This design was run with modified .lib files in place of the original ASAP7 PDK's. Gate delays, capacitances and power were changed (see the excerpt below), so these are not the results of the original ASAP7. The PDK's .lef, .gds and wire RC files are unchanged.

## src/rtl/hsi_to_rgb_winpaint.sv

```systemverilog
// hsi_to_rgb_winpaint
//   Converts Windows-Paint scaled HSI (H 0..239, S 0..240, I 0..240) back to
//   8-bit RGB. Fully pipelined, one pixel per clock, fixed latency of 6 clocks
//   from the edge that samples HSIinEn=1 to the edge that raises RGBoutEn.
//   Out-of-range inputs are clamped (H to 239, S and I to 240).
//
// Optional feature macro: HSI2RGB_RANGE_CHECK_EN
//   When defined, adds RangeErr, high alongside RGBoutEn for a pixel whose
//   raw input was out of range.
//
// Ports
//   clk       in   system clock, rising edge
//   rst       in   synchronous active-high reset
//   Hin       in   [7:0] hue, 40 counts per sector
//   Sin       in   [7:0] saturation
//   Iin       in   [7:0] intensity
//   HSIinEn   in   input valid
//   R,G,B     out  [7:0] colour channels, held while RGBoutEn=0
//   RGBoutEn  out  output valid
//   RangeErr  out  out-of-range flag (HSI2RGB_RANGE_CHECK_EN only)
//
// Pipeline ranks
//   0: input capture   1: clamp, |2I-240|, sector k, offset g
//   2: Cw              3: mw, (Cw*g)>>3
//   4: Xw, sector mux  5: (c+mw)*255+28800, pre-shifted by 8
//   6: /225, output registers
module hsi_to_rgb_winpaint #(
  parameter int LATENCY = 6
) (
  input  logic       clk,
  input  logic       rst,
  input  logic [7:0] Hin,
  input  logic [7:0] Sin,
  input  logic [7:0] Iin,
  input  logic       HSIinEn,
  output logic [7:0] R,
  output logic [7:0] G,
  output logic [7:0] B,
  output logic       RGBoutEn
`ifdef HSI2RGB_RANGE_CHECK_EN
  ,
  output logic       RangeErr
`endif
);

  localparam int STAGES = 6;

  if (LATENCY != STAGES) begin : g_lat_chk
    $error("hsi_to_rgb_winpaint: LATENCY must be 6");
  end

  logic [STAGES:0] r_vld_pipe;

  // rank 0
  logic [7:0] r0_h, r0_s, r0_i;
  // rank 1
  logic [7:0] w1_h, w1_s, w1_i, w1_ad;
  logic [2:0] w1_k;
  logic [5:0] w1_f, w1_g;
  logic [7:0] r1_ad, r1_s, r1_i;
  logic [2:0] r1_k;
  logic [5:0] r1_g;
  // rank 2
  logic [7:0]  w2_cc;
  logic [15:0] w2_cw;
  logic [15:0] r2_cw;
  logic [7:0]  r2_i;
  logic [2:0]  r2_k;
  logic [5:0]  r2_g;
  // rank 3
  logic [15:0] w3_mw;
  logic [18:0] w3_cwy;
  logic [15:0] r3_cw, r3_mw;
  logic [18:0] r3_cwy;
  logic [2:0]  r3_k;
  // rank 4, channel index 2=R 1=G 0=B
  logic [15:0]       w4_xw;
  logic [2:0][15:0]  w4_c;
  logic [2:0][15:0]  r4_c;
  logic [15:0]       r4_mw;
  // rank 5
  logic [2:0][15:0]  w5_q, r5_q;
  // rank 6
  logic [2:0][7:0]   w6_o;

  // ---------------- rank 1 combinational ----------------
  assign w1_h = (r0_h > 8'd239) ? 8'd239 : r0_h;
  assign w1_s = (r0_s > 8'd240) ? 8'd240 : r0_s;
  assign w1_i = (r0_i > 8'd240) ? 8'd240 : r0_i;

  assign w1_ad = (w1_i >= 8'd120) ? 8'({w1_i, 1'b0} - 9'd240)
                                  : 8'(9'd240 - {w1_i, 1'b0});

  // Sector by compare chain; f is always < 40 so 6 bits of the difference suffice.
  always_comb begin
    w1_k = 3'd5;
    w1_f = 6'(w1_h - 8'd200);
    if (w1_h < 8'd40) begin
      w1_k = 3'd0;
      w1_f = w1_h[5:0];
    end else if (w1_h < 8'd80) begin
      w1_k = 3'd1;
      w1_f = 6'(w1_h - 8'd40);
    end else if (w1_h < 8'd120) begin
      w1_k = 3'd2;
      w1_f = 6'(w1_h - 8'd80);
    end else if (w1_h < 8'd160) begin
      w1_k = 3'd3;
      w1_f = 6'(w1_h - 8'd120);
    end else if (w1_h < 8'd200) begin
      w1_k = 3'd4;
      w1_f = 6'(w1_h - 8'd160);
    end
  end

  // Odd sectors ramp down, even sectors ramp up.
  assign w1_g = w1_k[0] ? 6'(6'd40 - w1_f) : w1_f;

  // ---------------- rank 2..6 combinational ----------------
  assign w2_cc = 8'd240 - r1_ad;
  assign w2_cw = {8'd0, w2_cc} * {8'd0, r1_s};

  assign w3_mw  = 16'(16'(r2_i) * 16'd240) - {1'b0, r2_cw[15:1]};
  // Cw*g/40 = ((Cw*g)>>3)/5; the >>3 happens here to keep the register narrow.
  assign w3_cwy = 19'((22'(r2_cw) * 22'(r2_g)) >> 3);

  // y/5 == (y*419431)>>21 exactly for y < 699050; y here is below 288001.
  assign w4_xw = 16'((37'(r3_cwy) * 37'd419431) >> 21);

  always_comb begin
    w4_c = '0;
    case (r3_k)
      3'd0:    w4_c = {r3_cw, w4_xw, 16'd0};
      3'd1:    w4_c = {w4_xw, r3_cw, 16'd0};
      3'd2:    w4_c = {16'd0, r3_cw, w4_xw};
      3'd3:    w4_c = {16'd0, w4_xw, r3_cw};
      3'd4:    w4_c = {w4_xw, 16'd0, r3_cw};
      3'd5:    w4_c = {r3_cw, 16'd0, w4_xw};
      default: w4_c = '0;
    endcase
  end

  // 57600 = 256*225: drop 8 bits here (exact for floor), divide by 225 next rank.
  always_comb begin
    for (int c = 0; c < 3; c++)
      w5_q[c] = 16'((((24'(r4_c[c]) + 24'(r4_mw)) * 24'd255) + 24'd28800) >> 8);
  end

  // q/225 == (q*74566)>>24 exactly for q < 125203; q here is at most 57487.
  always_comb begin
    for (int c = 0; c < 3; c++)
      w6_o[c] = 8'((33'(r5_q[c]) * 33'd74566) >> 24);
  end

  // ---------------- datapath registers (qualified by valid bits) ----------------
  always_ff @(posedge clk) begin
    r0_h  <= Hin;
    r0_s  <= Sin;
    r0_i  <= Iin;
    r1_ad <= w1_ad;
    r1_s  <= w1_s;
    r1_i  <= w1_i;
    r1_k  <= w1_k;
    r1_g  <= w1_g;
    r2_cw <= w2_cw;
    r2_i  <= r1_i;
    r2_k  <= r1_k;
    r2_g  <= r1_g;
    r3_cw  <= r2_cw;
    r3_mw  <= w3_mw;
    r3_cwy <= w3_cwy;
    r3_k   <= r2_k;
    r4_c  <= w4_c;
    r4_mw <= r3_mw;
    r5_q  <= w5_q;
  end

  // ---------------- valid pipe and outputs ----------------
  always_ff @(posedge clk) begin
    if (rst) begin
      r_vld_pipe <= '0;
      R <= 8'd0;
      G <= 8'd0;
      B <= 8'd0;
    end else begin
      r_vld_pipe <= {r_vld_pipe[STAGES-1:0], HSIinEn};
      if (r_vld_pipe[STAGES-1]) begin
        R <= w6_o[2];
        G <= w6_o[1];
        B <= w6_o[0];
      end
    end
  end

  assign RGBoutEn = r_vld_pipe[STAGES];

`ifdef HSI2RGB_RANGE_CHECK_EN
  logic             w1_err;
  logic [STAGES-1:1] r_err_pipe;

  assign w1_err = (r0_h > 8'd239) | (r0_s > 8'd240) | (r0_i > 8'd240);

  always_ff @(posedge clk) begin
    r_err_pipe <= {r_err_pipe[STAGES-2:1], w1_err};
  end

  always_ff @(posedge clk) begin
    if (rst) RangeErr <= 1'b0;
    else     RangeErr <= r_vld_pipe[STAGES-1] & r_err_pipe[STAGES-1];
  end
`endif

endmodule

```

## config.mk

```make
export PLATFORM = asap7
export DESIGN_NAME = hsi_to_rgb_winpaint
export DESIGN_NICKNAME = d
export VERILOG_FILES = /design/src/rtl/hsi_to_rgb_winpaint.sv
export SDC_FILE = /design/constraint.sdc
export NUM_CORES = 2
export LEC_CHECK = 0
export BC_NLDM_LIB_FILES = /design/modified/asap7sc7p5t_AO_RVT_FF_nldm_211120.lib /design/modified/asap7sc7p5t_INVBUF_RVT_FF_nldm_220122.lib /design/modified/asap7sc7p5t_OA_RVT_FF_nldm_211120.lib /design/modified/asap7sc7p5t_SIMPLE_RVT_FF_nldm_211120.lib /design/modified/asap7sc7p5t_SEQ_RVT_FF_nldm_220123.lib
export BUFFER_PORTS_ARGS = -buffer_cell BUFx2_ASAP7_75t_R
export CORE_ASPECT_RATIO = 1.4
export CORE_MARGIN = 1.2
export CORE_UTILIZATION = 50
export CORNER = BC
export CTS_CLUSTER_SIZE = 40
export DETAILED_ROUTE_END_ITERATION = 8
export HOLD_SLACK_MARGIN = 10.0
export PLACE_DENSITY = 0.68
export SETUP_SLACK_MARGIN = 10.0
export SKIP_CTS_REPAIR_TIMING = 1
export SYNTH_ARGS = -nofsm -noshare
export SYNTH_HDL_FRONTEND = slang
export SYNTH_SLANG_ARGS = --single-unit
```

## constraint.sdc

```tcl
# times in ps, capacitances in fF
create_clock -name clk -period 515 [get_ports clk]
set_clock_uncertainty 5 [all_clocks]
set_input_delay 51.5 -clock clk [delete_from_list [all_inputs] [get_ports clk]]
set_output_delay 51.5 -clock clk [all_outputs]
set_load 1 [all_outputs]
```

## asap7_excerpts/config.mk

```make
# From asap7/config.mk (excerpt)
# A value set with ?= is a default, which the design's own settings replace.
export DONT_USE_CELLS          = *x1p*_ASAP7* *xp*_ASAP7*
export DONT_USE_CELLS          += SDF* ICG*
export IO_PLACER_H             ?= M4
export IO_PLACER_V             ?= M5
export PLACE_DENSITY ?= 0.60
export MIN_ROUTING_LAYER       ?= M2
export MIN_CLK_ROUTING_LAYER   ?= M4
export MAX_ROUTING_LAYER       ?= M7
```

## asap7_excerpts/tech.lef

```lef
# From asap7/lef/asap7_tech_1x_201209.lef (excerpt)
LAYER M1
  TYPE ROUTING ;
  DIRECTION VERTICAL ;
  PITCH 0.036 ;
  WIDTH 0.018 ;
END M1
LAYER M2
  TYPE ROUTING ;
  DIRECTION HORIZONTAL ;
  WIDTH 0.018 ;
  PITCH 0.045 0.036 ;
END M2
LAYER M3
  TYPE ROUTING ;
  DIRECTION VERTICAL ;
  PITCH 0.036 ;
  WIDTH 0.018 ;
END M3
LAYER M4
  TYPE ROUTING ;
  DIRECTION HORIZONTAL ;
  PITCH 0.048 ;
  WIDTH 0.024 ;
END M4
LAYER M5
  TYPE ROUTING ;
  DIRECTION VERTICAL ;
  PITCH 0.048 ;
  WIDTH 0.024 ;
END M5
LAYER M6
  TYPE ROUTING ;
  DIRECTION HORIZONTAL ;
  PITCH 0.064 ;
  WIDTH 0.032 ;
END M6
LAYER M7
  TYPE ROUTING ;
  DIRECTION VERTICAL ;
  PITCH 0.064 ;
  WIDTH 0.032 ;
  TYPE ROUTING ;
  DIRECTION VERTICAL ;
END M7
# From asap7/lef/asap7sc7p5t_28_R_1x_220121a.lef (excerpt)
SITE asap7sc7p5t
  CLASS CORE ;
  SIZE 0.054 BY 0.270 ;
END asap7sc7p5t
```

## asap7_excerpts/setRC.tcl

```tcl
# From asap7/setRC.tcl (excerpt)
# kohm/um and fF/um, for estimates until the routed wires are extracted.
set_layer_rc -layer M2 -resistance 4.62311E-02 -capacitance 1.84542E-01
set_layer_rc -layer M3 -resistance 3.63251E-02 -capacitance 1.53955E-01
set_layer_rc -layer M4 -resistance 2.03083E-02 -capacitance 1.89434E-01
set_layer_rc -layer M5 -resistance 1.93005E-02 -capacitance 1.71593E-01
set_layer_rc -layer M6 -resistance 1.18619E-02 -capacitance 1.76146E-01
set_layer_rc -layer M7 -resistance 1.25311E-02 -capacitance 1.47030E-01
set_wire_rc -signal -resistance 3.23151E-02 -capacitance 1.73323E-01
set_wire_rc -clock -resistance 5.13971E-02 -capacitance 1.44549E-01
```

## asap7_excerpts/modified/cells.lib

```liberty
/* modified .lib (not the original values) */
/* An excerpt, not the whole library; the values are the modified ones that the flow read. It holds,
   for a selection of cell families, the type with the most total area after synthesis. It also
   covers part of the worst setup path after layout. Some of that path's arcs have their delay
   table, with only the index points near the path's slews and loads. Of an arc's conditions, only
   those that set its delay on the path are kept. Further tables are examples, with their first few
   index points only. All files have the units and conditions of the first. Everything else is left
   out. */
/* /design/modified/asap7sc7p5t_AO_RVT_FF_nldm_211120.lib (modified) */
library (asap7sc7p5t_AO_RVT_FF_nldm_211120) {
  delay_model : table_lookup;
  capacitive_load_unit (1,ff);
  leakage_power_unit : "1pW";
  time_unit : "1ps";
  voltage_unit : "1V";
  nom_voltage : 0.77;
  lu_table_template (delay_template_7x7_x1) {
    variable_1 : input_net_transition;
    variable_2 : total_output_net_capacitance;
  }
  cell (AO21x1_ASAP7_75t_R) {
    area : 0.08748;
    leakage_power () {
      value : 141.886;
    }
    pin (Y) {
      direction : output;
      function : "(A1 * A2) + (B)";
    }
    pin (A1) {
      direction : input;
      capacitance : 0.502206;
      rise_capacitance : 0.502206;
      fall_capacitance : 0.495394;
    }
    pin (A2) {
      direction : input;
      capacitance : 0.51368;
      rise_capacitance : 0.51368;
      fall_capacitance : 0.513541;
    }
    pin (B) {
      direction : input;
      capacitance : 0.513915;
      rise_capacitance : 0.507723;
      fall_capacitance : 0.513915;
    }
  }
  cell (AOI22x1_ASAP7_75t_R) {
    area : 0.1458;
    pin (Y) {
      direction : output;
      function : "(!A1 * !B1) + (!A1 * !B2) + (!A2 * !B1) + (!A2 * !B2)";
      timing () {
        related_pin : "B1";
        timing_sense : negative_unate;
        timing_type : combinational;
        when : "(!A1 * !A2 * B2)";
        cell_fall (delay_template_7x7_x1) {
          index_1 ("5, 10, 20");
          index_2 ("1.44, 2.88, 5.76");
          values ( \
            "5.94053, 7.93016, 11.8683", \
            "6.61366, 8.60452, 12.558", \
            "7.75458, 9.88836, 13.9285" \
          );
        }
      }
    }
    pin (A1) {
      direction : input;
      capacitance : 0.971117;
      rise_capacitance : 0.971117;
      fall_capacitance : 0.957355;
    }
    pin (A2) {
      direction : input;
      capacitance : 1.08132;
      rise_capacitance : 1.08132;
      fall_capacitance : 1.08097;
    }
    pin (B1) {
      direction : input;
      capacitance : 0.893584;
      rise_capacitance : 0.892993;
      fall_capacitance : 0.893584;
    }
    pin (B2) {
      direction : input;
      capacitance : 1.01133;
      rise_capacitance : 0.9995;
      fall_capacitance : 1.01133;
    }
  }
}
/* /design/modified/asap7sc7p5t_INVBUF_RVT_FF_nldm_220122.lib (modified) */
library (asap7sc7p5t_INVBUF_RVT_FF_nldm_211120) {
  lu_table_template (delay_template_7x7_x1) {
    variable_1 : input_net_transition;
    variable_2 : total_output_net_capacitance;
  }
  cell (BUFx2_ASAP7_75t_R) {
    area : 0.0729;
    leakage_power () {
      value : 120.9;
    }
    pin (Y) {
      direction : output;
      function : "A";
      timing () {
        related_pin : "A";
        timing_sense : positive_unate;
        timing_type : combinational;
        cell_rise (delay_template_7x7_x1) {
          index_1 ("5, 10, 20");
          index_2 ("1.44, 2.88, 5.76");
          values ( \
            "11.678, 13.7827, 17.5147", \
            "13.0813, 15.1805, 18.9148", \
            "15.568, 17.6542, 21.379" \
          );
        }
      }
    }
    pin (A) {
      direction : input;
      capacitance : 0.571272;
      rise_capacitance : 0.571272;
      fall_capacitance : 0.570939;
    }
  }
  cell (INVx1_ASAP7_75t_R) {
    area : 0.04374;
    leakage_power () {
      value : 49.5766;
    }
    pin (Y) {
      direction : output;
      function : "!A";
      timing () {
        related_pin : "A";
        timing_sense : negative_unate;
        timing_type : combinational;
        cell_rise (delay_template_7x7_x1) {
          index_1 ("5, 10");
          index_2 ("0.72, 1.44, 2.88, 5.76");
          values ( \
            "2.62551, 3.62383, 5.57869, 9.43439", \
            "3.37267, 4.47393, 6.41998, 10.2958" \
          );
        }
      }
    }
    pin (A) {
      direction : input;
      capacitance : 0.540136;
      rise_capacitance : 0.540106;
      fall_capacitance : 0.540136;
    }
  }
}
/* /design/modified/asap7sc7p5t_OA_RVT_FF_nldm_211120.lib (modified) */
library (asap7sc7p5t_OA_RVT_FF_nldm_211120) {
  lu_table_template (delay_template_7x7_x1) {
    variable_1 : input_net_transition;
    variable_2 : total_output_net_capacitance;
  }
  cell (OA21x2_ASAP7_75t_R) {
    area : 0.10206;
    leakage_power () {
      value : 166.934;
    }
    pin (Y) {
      direction : output;
      function : "(A1 * B) + (A2 * B)";
      timing () {
        related_pin : "A1";
        timing_sense : positive_unate;
        timing_type : combinational;
        cell_rise (delay_template_7x7_x1) {
          index_1 ("5, 10");
          index_2 ("1.44, 2.88, 5.76");
          values ( \
            "11.8351, 13.75, 17.03", \
            "12.941, 14.8563, 18.1338" \
          );
        }
      }
    }
    pin (A1) {
      direction : input;
      capacitance : 0.482318;
      rise_capacitance : 0.475894;
      fall_capacitance : 0.482318;
    }
    pin (A2) {
      direction : input;
      capacitance : 0.505822;
      rise_capacitance : 0.505822;
      fall_capacitance : 0.505768;
    }
    pin (B) {
      direction : input;
      capacitance : 0.49633;
      rise_capacitance : 0.49633;
      fall_capacitance : 0.490817;
    }
  }
}
/* /design/modified/asap7sc7p5t_SIMPLE_RVT_FF_nldm_211120.lib (modified) */
library (asap7sc7p5t_SIMPLE_RVT_FF_nldm_250407) {
  lu_table_template (delay_template_7x7) {
    variable_1 : input_net_transition;
    variable_2 : total_output_net_capacitance;
  }
  power_lut_template (power_template_7x7) {
    variable_1 : input_transition_time;
    variable_2 : total_output_net_capacitance;
  }
  cell (AND2x2_ASAP7_75t_R) {
    area : 0.08748;
    cell_leakage_power : 224.818;
    leakage_power () {
      value : 224.818;
    }
    pin (Y) {
      direction : output;
      function : "(A * B)";
    }
    pin (A) {
      direction : input;
      capacitance : 0.435456;
      rise_capacitance : 0.435456;
      fall_capacitance : 0.426762;
    }
    pin (B) {
      direction : input;
      capacitance : 0.444298;
      rise_capacitance : 0.443627;
      fall_capacitance : 0.444298;
    }
  }
  cell (AND5x1_ASAP7_75t_R) {
    area : 0.11664;
    pin (Y) {
      direction : output;
      function : "(A * B * C * D * E)";
      timing () {
        related_pin : "E";
        timing_sense : positive_unate;
        timing_type : combinational;
        cell_rise (delay_template_7x7) {
          index_1 ("5, 10");
          index_2 ("5.76, 11.52, 23.04");
          values ( \
            "23.3592, 31.9523, 48.4077", \
            "23.7045, 32.2968, 48.7561" \
          );
        }
      }
    }
    pin (A) {
      direction : input;
      capacitance : 0.435651;
      rise_capacitance : 0.434214;
      fall_capacitance : 0.435651;
    }
    pin (B) {
      direction : input;
      capacitance : 0.4012;
      rise_capacitance : 0.4012;
      fall_capacitance : 0.393399;
    }
    pin (C) {
      direction : input;
      capacitance : 0.400112;
      rise_capacitance : 0.400112;
      fall_capacitance : 0.391616;
    }
    pin (D) {
      direction : input;
      capacitance : 0.399864;
      rise_capacitance : 0.399864;
      fall_capacitance : 0.390902;
    }
    pin (E) {
      direction : input;
      capacitance : 0.431512;
      rise_capacitance : 0.431512;
      fall_capacitance : 0.421881;
    }
  }
  cell (FAx1_ASAP7_75t_R) {
    area : 0.20412;
    cell_leakage_power : 253.048;
    leakage_power () {
      value : 253.048;
    }
    pin (CON) {
      direction : output;
      function : "(!A * !B) + (!A * !CI) + (!B * !CI)";
      timing () {
        related_pin : "CI";
        timing_sense : negative_unate;
        timing_type : combinational;
        when : "(A * !B)";
        cell_fall (delay_template_7x7) {
          index_1 ("20, 40, 80");
          index_2 ("1.44, 2.88");
          values ( \
            "9.80813, 12.9848", \
            "12.4143, 16.1483", \
            "15.696, 20.6169" \
          );
        }
      }
      internal_power () {
        related_pin : "CI";
        rise_power (power_template_7x7) {
          index_1 ("5, 10");
          index_2 ("0.72, 1.44, 2.88");
          values ( \
            "0.563796, 0.567679, 0.570539", \
            "0.555499, 0.561588, 0.566847" \
          );
        }
      }
    }
    pin (SN) {
      direction : output;
      function : "(A * B * !CI) + (A * !B * CI) + (!A * B * CI) + (!A * !B * !CI)";
    }
    pin (A) {
      direction : input;
      capacitance : 1.47116;
      rise_capacitance : 1.47116;
      fall_capacitance : 1.46981;
    }
    pin (B) {
      direction : input;
      capacitance : 1.61423;
      rise_capacitance : 1.61187;
      fall_capacitance : 1.61423;
    }
    pin (CI) {
      direction : input;
      capacitance : 1.18893;
      rise_capacitance : 1.18731;
      fall_capacitance : 1.18893;
    }
  }
  cell (NAND2x1_ASAP7_75t_R) {
    area : 0.08748;
    cell_leakage_power : 136.553;
    leakage_power () {
      value : 136.553;
    }
    pin (Y) {
      direction : output;
      function : "(!A) + (!B)";
      timing () {
        related_pin : "A";
        timing_sense : negative_unate;
        timing_type : combinational;
        cell_rise (delay_template_7x7) {
          index_1 ("5, 10");
          index_2 ("0.72, 1.44");
          values ( \
            "6.5917, 8.29362", \
            "7.98488, 9.69697" \
          );
        }
      }
    }
    pin (A) {
      direction : input;
      capacitance : 0.938713;
      rise_capacitance : 0.938713;
      fall_capacitance : 0.90942;
    }
    pin (B) {
      direction : input;
      capacitance : 0.940078;
      rise_capacitance : 0.938678;
      fall_capacitance : 0.940078;
    }
  }
  cell (NOR2x1_ASAP7_75t_R) {
    area : 0.08748;
    cell_leakage_power : 94.9569;
    leakage_power () {
      value : 94.9569;
    }
    pin (Y) {
      direction : output;
      function : "(!A * !B)";
      timing () {
        related_pin : "A";
        timing_sense : negative_unate;
        timing_type : combinational;
        cell_rise (delay_template_7x7) {
          index_1 ("5, 10");
          index_2 ("0.72, 1.44, 2.88");
          values ( \
            "4.25595, 5.44087, 7.75843", \
            "5.02041, 6.24315, 8.57231" \
          );
        }
      }
    }
    pin (A) {
      direction : input;
      capacitance : 0.936918;
      rise_capacitance : 0.905365;
      fall_capacitance : 0.936918;
    }
    pin (B) {
      direction : input;
      capacitance : 0.949603;
      rise_capacitance : 0.949603;
      fall_capacitance : 0.947918;
    }
  }
  cell (OR2x2_ASAP7_75t_R) {
    area : 0.08748;
    cell_leakage_power : 213.598;
    leakage_power () {
      value : 213.598;
    }
    pin (Y) {
      direction : output;
      function : "(A) + (B)";
      timing () {
        related_pin : "B";
        timing_sense : positive_unate;
        timing_type : combinational;
        cell_fall (delay_template_7x7) {
          index_1 ("20, 40, 80");
          index_2 ("1.44, 2.88");
          values ( \
            "11.4097, 12.7505", \
            "13.9457, 15.3354", \
            "17.4466, 18.9062" \
          );
        }
      }
    }
    pin (A) {
      direction : input;
      capacitance : 0.62579;
      rise_capacitance : 0.612047;
      fall_capacitance : 0.62579;
    }
    pin (B) {
      direction : input;
      capacitance : 0.623526;
      rise_capacitance : 0.623526;
      fall_capacitance : 0.622903;
    }
  }
  cell (XNOR2x2_ASAP7_75t_R) {
    area : 0.16038;
    cell_leakage_power : 231.548;
    leakage_power () {
      value : 231.548;
    }
    pin (Y) {
      direction : output;
      function : "(A * B) + (!A * !B)";
      timing () {
        related_pin : "B";
        timing_sense : negative_unate;
        timing_type : combinational;
        when : "!A";
        cell_fall (delay_template_7x7) {
          index_1 ("5, 10");
          index_2 ("1.44, 2.88");
          values ( \
            "20.3848, 22.5384", \
            "21.3809, 23.5303" \
          );
        }
      }
      internal_power () {
        related_pin : "B";
        rise_power (power_template_7x7) {
          index_1 ("5, 10, 20");
          index_2 ("1.44, 2.88");
          values ( \
            "1.74251, 1.77001", \
            "1.72587, 1.75172", \
            "1.71578, 1.74215" \
          );
        }
      }
    }
    pin (A) {
      direction : input;
      capacitance : 1.0606;
      rise_capacitance : 1.05431;
      fall_capacitance : 1.0606;
    }
    pin (B) {
      direction : input;
      capacitance : 0.994053;
      rise_capacitance : 0.994053;
      fall_capacitance : 0.899853;
    }
  }
}
/* /design/modified/asap7sc7p5t_SEQ_RVT_FF_nldm_220123.lib (modified) */
library (asap7sc7p5t_SEQ_RVT_FF_nldm_220123) {
  lu_table_template (delay_template_7x7) {
    variable_1 : input_net_transition;
    variable_2 : total_output_net_capacitance;
  }
  power_lut_template (passive_power_template_7x1) {
    variable_1 : input_transition_time;
  }
  cell (DFFHQNx1_ASAP7_75t_R) {
    area : 0.2916;
    leakage_power () {
      value : 281.805;
    }
    pin (QN) {
      direction : output;
      function : "IQN";
      timing () {
        related_pin : "CLK";
        timing_sense : non_unate;
        timing_type : rising_edge;
        cell_fall (delay_template_7x7) {
          index_1 ("10, 20");
          index_2 ("2.88, 5.76, 11.52, 23.04");
          values ( \
            "34.0451, 41.0437, 52.7064, 74.2526", \
            "36.1859, 43.1868, 54.8734, 76.3966" \
          );
        }
      }
    }
    pin (CLK) {
      direction : input;
      capacitance : 0.475029;
      rise_capacitance : 0.470879;
      fall_capacitance : 0.475029;
      internal_power () {
        when : "(!D * !QN)";
        fall_power (passive_power_template_7x1) {
          index_1 ("5, 10");
          values ( \
            "0.656944, 0.651641" \
          );
        }
      }
    }
    pin (D) {
      direction : input;
      capacitance : 0.565429;
      rise_capacitance : 0.565429;
      fall_capacitance : 0.563523;
    }
    ff (IQN,IQNN) {
      clocked_on : "CLK";
      next_state : "!D";
    }
  }
}
```

The following results are with the modified .lib, not the original.
### Word level (Yosys, flattened, before mapping)

Cells that the tools add are included.

* register bits: 287
* latch bits: 0
* RAM bits: 0
* memory bits (read-only): 0
* input bits: 27
* output and inout port bits: 25
* word-level logic and storage cells: 87
* memories kept: 0

* add/subtract/negate cells: 16
* $mul: 10
* div/mod/pow operators: 0
* $lt $le $gt $ge: 9
* equality and inequality tests: 5
* shifts and indexed selects: 0
* muxes and demuxes: 15
* bitwise gates (word level): 0
* reduce and logical (&&, ||, !) cells: 3

Operators with widths (number)
* 48-bit case mux with 6 select lines: 1
* 16-bit by 16-bit multiplier with 31-bit output, second input constant: 3
* 24-bit by 15-bit adder with 24-bit output, second input constant: 3
* 17-bit by 8-bit multiplier with 24-bit output, second input constant: 3
* 16-bit by 16-bit adder with 17-bit output: 3
* 19-bit by 19-bit multiplier with 37-bit output, second input constant: 1
* 6-bit 2-to-1 mux: 6
* 8-bit greater-than comparator, second input constant: 3
* 8-bit 2-to-1 mux: 3
* 16-bit by 6-bit multiplier with 22-bit output: 1
* 6-bit subtractor, second input constant: 3
* 8-bit by 7-bit less-than comparator with 1-bit output, second input constant: 2
* 8-bit less-than comparator, second input constant: 2
* 8-bit by 8-bit multiplier with 16-bit output: 1
* 16-bit by 15-bit subtractor with 16-bit output: 1
* 8-bit subtractor, first input constant: 2
* 8-bit by 4-bit multiplier with 12-bit output, second input constant: 1
* 8-bit by 7-bit greater-or-equal comparator with 1-bit output, second input constant: 1
* 8-bit by 6-bit less-than comparator with 1-bit output, second input constant: 1
* 8-bit subtractor, second input constant: 1
* 3-bit by 2-bit equality test with 1-bit output, second input constant: 2
* 3-bit equality test, second input constant: 2
* 6-bit by 4-bit subtractor with 6-bit output, second input constant: 1
* 6-bit by 5-bit subtractor with 6-bit output, second input constant: 1
* 7 further kinds: 10

### Logic depth before layout (Yosys ltp)

* word-level depth: 10
* mapped depth: 29
* depth with buffers taken out: 28

### Least setup slack after synthesis

OpenSTA, ideal clock, no wires.

* path type: register to register
* start point: register r4_mw[0]
* end point: register r5_q[31] in the netlist's numbering
* setup time: 12.0 ps
* data arrival time: 429.7 ps
* required time: 498.0 ps
* path slack: 68.3 ps
* stages on the path, launching flop included: 27
* path buffers: 1
* clock period less this slack: 446.7 ps
* path through: DFFHQNx1 > BUFx3 > OR2x2 > FAx1 > FAx1 > MAJx2 > MAJx2 > AO221x1 > AO22x1 > OA211x2 > OA221x2 > OR2x2 > MAJx2 > MAJx2 > XNOR2x2 > FAx1 > XOR2x2 > XNOR2x2 > FAx1 > INVx1 > FAx1 > XOR2x2 > AND5x1 > OA21x2 > AOI22x1 > OA211x2 > XNOR2x1

RTL lines
* start, declared: line 80 `logic [15:0] r4_mw;`
* start signal, assigned: line 174 `r4_mw <= r3_mw;`
* end signal, assigned: line 175 `r5_q <= w5_q;`
* end, declared: line 82 `logic [2:0][15:0] w5_q, r5_q;`

### Cells and area after synthesis, for the excerpt's cell types

Cells by type
* FAx1: number 552, area 112.674 µm²
* XNOR2x2: number 591, area 94.785 µm²
* DFFHQNx1: number 282, area 82.231 µm²
* INVx1: number 872, area 38.141 µm²
* NOR2x1: number 313, area 27.381 µm²
* AND2x2: number 217, area 18.983 µm²
* AO21x1: number 198, area 17.321 µm²
* NAND2x1: number 182, area 15.921 µm²
* OR2x2: number 172, area 15.047 µm²
* BUFx2: number 206, area 15.017 µm²
* OA21x2: number 104, area 10.614 µm²
* AOI22x1: number 10, area 1.458 µm²
* AND5x1: number 4, area 0.467 µm²
* types not in the excerpt (33): number 1207, area 155.394 µm²
* total: number 4910, area 605.434 µm²

### Slew, load and delay along the final worst setup path

Loads are pin plus wire capacitance. Wire resistance can move a delay away from a plain table lookup.

* path type: register to register
* clock arrival at the launching flip-flop: 64.6 ps

Arcs
* DFFHQNx1: arc CLK->QN, transitions rise->fall, input wire delay 0.0 ps, input slew 13.4 ps, load 8.14 fF, arc delay 46.0 ps, arrival at the output 110.6 ps
* OR2x2: arc B->Y, transitions fall->fall, input wire delay 1.0 ps, input slew 41.3 ps, load 1.23 fF, arc delay 13.8 ps, arrival at the output 125.5 ps
* FAx1: arc CI->CON, transitions fall->rise, input wire delay 0.1 ps, input slew 4.7 ps, load 2.40 fF, arc delay 11.8 ps, arrival at the output 137.3 ps
* FAx1: arc CI->CON, transitions rise->fall, input wire delay 0.1 ps, input slew 24.8 ps, load 2.06 fF, arc delay 11.8 ps, arrival at the output 149.3 ps
* MAJx2: arc B->Y, transitions fall->fall, input wire delay 0.1 ps, input slew 16.4 ps, load 0.87 fF, arc delay 12.1 ps, arrival at the output 161.5 ps
* MAJx2: arc C->Y, transitions fall->fall, input wire delay 0.1 ps, input slew 4.2 ps, load 1.67 fF, arc delay 10.4 ps, arrival at the output 171.9 ps
* AO221x1: arc C->Y, transitions fall->fall, input wire delay 0.1 ps, input slew 5.4 ps, load 1.52 fF, arc delay 16.2 ps, arrival at the output 188.3 ps
* AO22x1: arc A1->Y, transitions fall->fall, input wire delay 0.1 ps, input slew 9.2 ps, load 0.43 fF, arc delay 12.4 ps, arrival at the output 200.8 ps
* OA211x2: arc B->Y, transitions fall->fall, input wire delay 0.0 ps, input slew 4.5 ps, load 1.32 fF, arc delay 18.9 ps, arrival at the output 219.7 ps
* OA221x2: arc A2->Y, transitions fall->fall, input wire delay 0.1 ps, input slew 8.1 ps, load 0.79 fF, arc delay 19.7 ps, arrival at the output 239.5 ps
* OR2x2: arc A->Y, transitions fall->fall, input wire delay 0.1 ps, input slew 6.2 ps, load 2.01 fF, arc delay 9.8 ps, arrival at the output 249.3 ps
* MAJx2: arc C->Y, transitions fall->fall, input wire delay 0.1 ps, input slew 5.3 ps, load 0.85 fF, arc delay 9.8 ps, arrival at the output 259.2 ps
* [... 3 more ...]
* XOR2x2: arc A->Y, transitions fall->rise, input wire delay 0.2 ps, input slew 36.9 ps, load 1.08 fF, arc delay 25.0 ps, arrival at the output 356.1 ps
* XNOR2x2: arc B->Y, transitions rise->fall, input wire delay 0.1 ps, input slew 6.8 ps, load 1.65 fF, arc delay 21.0 ps, arrival at the output 377.2 ps
* FAx1: arc B->CON, transitions fall->rise, input wire delay 0.1 ps, input slew 7.8 ps, load 1.24 fF, arc delay 9.8 ps, arrival at the output 387.1 ps
* FAx1: arc CON->SN, transitions rise->fall, input wire delay 0.0 ps, input slew 15.5 ps, load 0.59 fF, arc delay 5.0 ps, arrival at the output 392.1 ps
* INVx1: arc A->Y, transitions fall->rise, input wire delay 0.0 ps, input slew 9.3 ps, load 1.70 fF, arc delay 4.6 ps, arrival at the output 396.8 ps
* FAx1: arc B->SN, transitions rise->fall, input wire delay 0.2 ps, input slew 6.6 ps, load 3.81 fF, arc delay 33.6 ps, arrival at the output 430.5 ps
* XOR2x2: arc B->Y, transitions fall->rise, input wire delay 0.4 ps, input slew 41.7 ps, load 2.18 fF, arc delay 28.5 ps, arrival at the output 459.5 ps
* AND5x1: arc E->Y, transitions rise->rise, input wire delay 0.2 ps, input slew 9.8 ps, load 0.52 fF, arc delay 15.9 ps, arrival at the output 475.5 ps
* OA21x2: arc A1->Y, transitions rise->rise, input wire delay 0.0 ps, input slew 6.0 ps, load 2.37 fF, arc delay 13.2 ps, arrival at the output 488.7 ps
* AOI22x1: arc B1->Y, transitions rise->fall, input wire delay 0.3 ps, input slew 8.8 ps, load 1.60 fF, arc delay 6.6 ps, arrival at the output 495.6 ps
* OA211x2: arc A1->Y, transitions fall->fall, input wire delay 0.1 ps, input slew 9.8 ps, load 1.72 fF, arc delay 17.9 ps, arrival at the output 513.6 ps
* XNOR2x1: arc B->Y, transitions fall->fall, input wire delay 0.1 ps, input slew 8.9 ps, load 0.65 fF, arc delay 11.6 ps, arrival at the output 525.3 ps

* data arrival time: 525.3 ps
* required time: 569.7 ps
* path slack: 44.4 ps

The following results are with the modified .lib, not the original.
==> qor.txt <==
die area - 1386 sq um
critical path endpoint category - register
Core Region - 1195 sq um
GPL Wtd Cong - 0.5906
yosys warns - 1
CTS H-tree depth - 1
CTS tree - built
CP startpoint kind - register
CTS clk-pin slew, worst paths - 13 ps
diode count - 0
Total Routing Usage GR - 0.08798
Post-Syn Instances - 4910
most frequent cells in the layout - 873 x INVx1, 591 x XNOR2x2, 552 x FAx1
Async S/R FF share, synth - 0
Initial Utilization - 0.5064
io pins - 52
number of global-route vias before repair - 35310
Rows - 151
Worst R2R Setup Slack - 44 ps
drt pass-1 iters - 4
Fmax achieved - 2125 MHz
DIE WIDTH - 31.81 um
max_cap viols - 0
worst skew pair latency - 66 ps
Max clock buf depth - 3
largest net degree at the start of global routing - 38
post-route ant nets - 0
endpoints failing setup - 0
critical path arrival - 525 ps
Layout area overhead - 2.741%
syn nets - 5489
WP data required - 570 ps
DP Wirelength - 8.674 mm
grt ovf - 0
Main synth FF type - DFFHQNx1
worst-margin pin slew - 158.3 ps
routed vias/inst - 6.962
Via Count - 36690
Residual DRC - 0
max-slew violation count - 0
TritonCTS buffer count - 18
Finished Core Util - 0.5203
Post-Route WL - 10.06 mm
Nets - 5459
WS Path Type - register to register
Avg Cell Area, Syn - 0.1233 sq um
leading cell type in the layout, fill and taps excluded - INVx1
final period utilization - 0.9138
CP Max Fanout - 9
status - complete, no violations
Non-Filler Instances - 5270
RSZ-0062 raised after global routing - false
Netlist cell types - 46
Mapped Area - 605.4 sq um
min-delay worst type - register to register
Final WS setup - 44.39 ps
first-pass GRT wire length - 16.62 mm
share of cells above drive strength 1 - 0.3821
flop and latch count out of synthesis - 282
Root Driver - BUFx8
min cycle time layout - 470.6 ps
Hold Violations, Final - 0
Placement Setup Slack - 44.97 ps
chip height - 43.57 um
fill count - 6024
Slew HR - 0.5053
TNS Setup - 0 ps
DRT iter0 DRCs - 858
CTS Sinks - 282
Avg WL per Cell - 1.909 um
input/output buffers - 51
sequential area share after synthesis - 0.1358
Inst Count DP - 5133
metrics by stage:
stage	hold slack, ps	instance area [sq um]
after floorplan	14.69	605.4
final	13.76	622.0
after CTS	-27.54	614.4
after global placement	14.78	604.9
after global routing	13.65	622.0
after detailed placement	14.86	604.9
worst max-delay path, cell delays in order, from the launching register on:
cell and delay, ps:
DFFHQNx1 46, OR2x2 14, FAx1 12, FAx1 12
MAJx2 12, MAJx2 10, AO221x1 16, AO22x1 12
OA211x2 19, OA221x2 20, OR2x2 10, MAJx2 10
MAJx2 10, XNOR2x2 26, FAx1 34, XOR2x2 25
XNOR2x2 21, FAx1 15, INVx1 5, FAx1 34
XOR2x2 28, AND5x1 16, OA21x2 13, AOI22x1 7
OA211x2 18, XNOR2x1 12
Yosys cell counts, types with 26 or more instances:
library cell / number / area (sq um)
AND2x2: 217 / 18.98
AND3x1: 118 / 10.32
AO21x1: 198 / 17.32
AO221x1: 34 / 4.957
AO22x1: 28 / 3.674
AO32x1: 26 / 3.033
AOI21x1: 42 / 4.899
BUFx2: 206 / 15.02
DFFHQNx1: 282 / 82.23
FAx1: 552 / 112.7
INVx1: 872 / 38.14
MAJx2: 208 / 27.29
NAND2x1: 182 / 15.92
NOR2x1: 313 / 27.38
OA211x2: 79 / 9.215
OA21x2: 104 / 10.61
OAI21x1: 51 / 5.949
OAI22x1: 43 / 6.269
OR2x2: 172 / 15.05
OR3x1: 144 / 12.60
OR4x1: 31 / 3.164
XNOR2x2: 591 / 94.78
XOR2x2: 243 / 38.97
final timing paths:
kind | endpoint | cells after the start | start
max | r5_q[31]$_DFF_P_ | 25 | r4_mw[0]$_DFF_P_
min | r4_mw[10]$_DFF_P_ | 1 | r3_mw[10]$_DFF_P_
max reg2reg | r5_q[31]$_DFF_P_ | 25 | r4_mw[0]$_DFF_P_
min reg2reg | r4_mw[10]$_DFF_P_ | 1 | r3_mw[10]$_DFF_P_
flip-flops by register name, indices dropped and copies added (netlist names), 6 cells and up:
name and count:
r1_s 8, r3_cwy 19, r0_h 8, r1_i 8, B 8, r0_i 8, r4_c 48, r0_s 8
r2_i 8, r2_cw 15, G 8, r1_g 6, R 8, r5_q 48, r3_cw 14, r3_mw 16
r_vld_pipe 7, r4_mw 16, r2_g 6, r1_ad 6
metal layers:
layer  part of all wire  vias to the layer above  GRT usage  wire length, um
M1                    -                    14170          -                -
M2                 0.33                    21350     0.1749             3277
M3                 0.61                     1090     0.2229             6185
M4                0.044                       78   0.008022              439
M5                0.016                        0    0.01091              157
M6                    0                        0          0                0
M7                    0                        -          0                0
kinds of logic after synthesis:
group                      share of synthesized area
adders and majority gates                     0.2312
and+or+nand+nor                               0.1826
buffers and inverters                        0.09031
AOI/OAI and AO/OA                             0.1339
xor gates and xnor gates                      0.2261
DFF                                           0.1358
layout make-up:
type                            instances  area, sq um  area share
Clock inverter                         11        3.412    0.005485
Clock buffer                           21        6.036    0.009704
Timing Repair Buffer                  170        12.60     0.02025
Tap cell                              378        11.02     0.01772
Multi-Input combinational cell       3535        468.5      0.7532
Sequential cell                       282        82.23      0.1322
Inverter                              873        38.20     0.06141
Power is left out: the tool's default activity adds up to more than one toggle a clock period on the data nets, which glitch-free logic cannot reach.
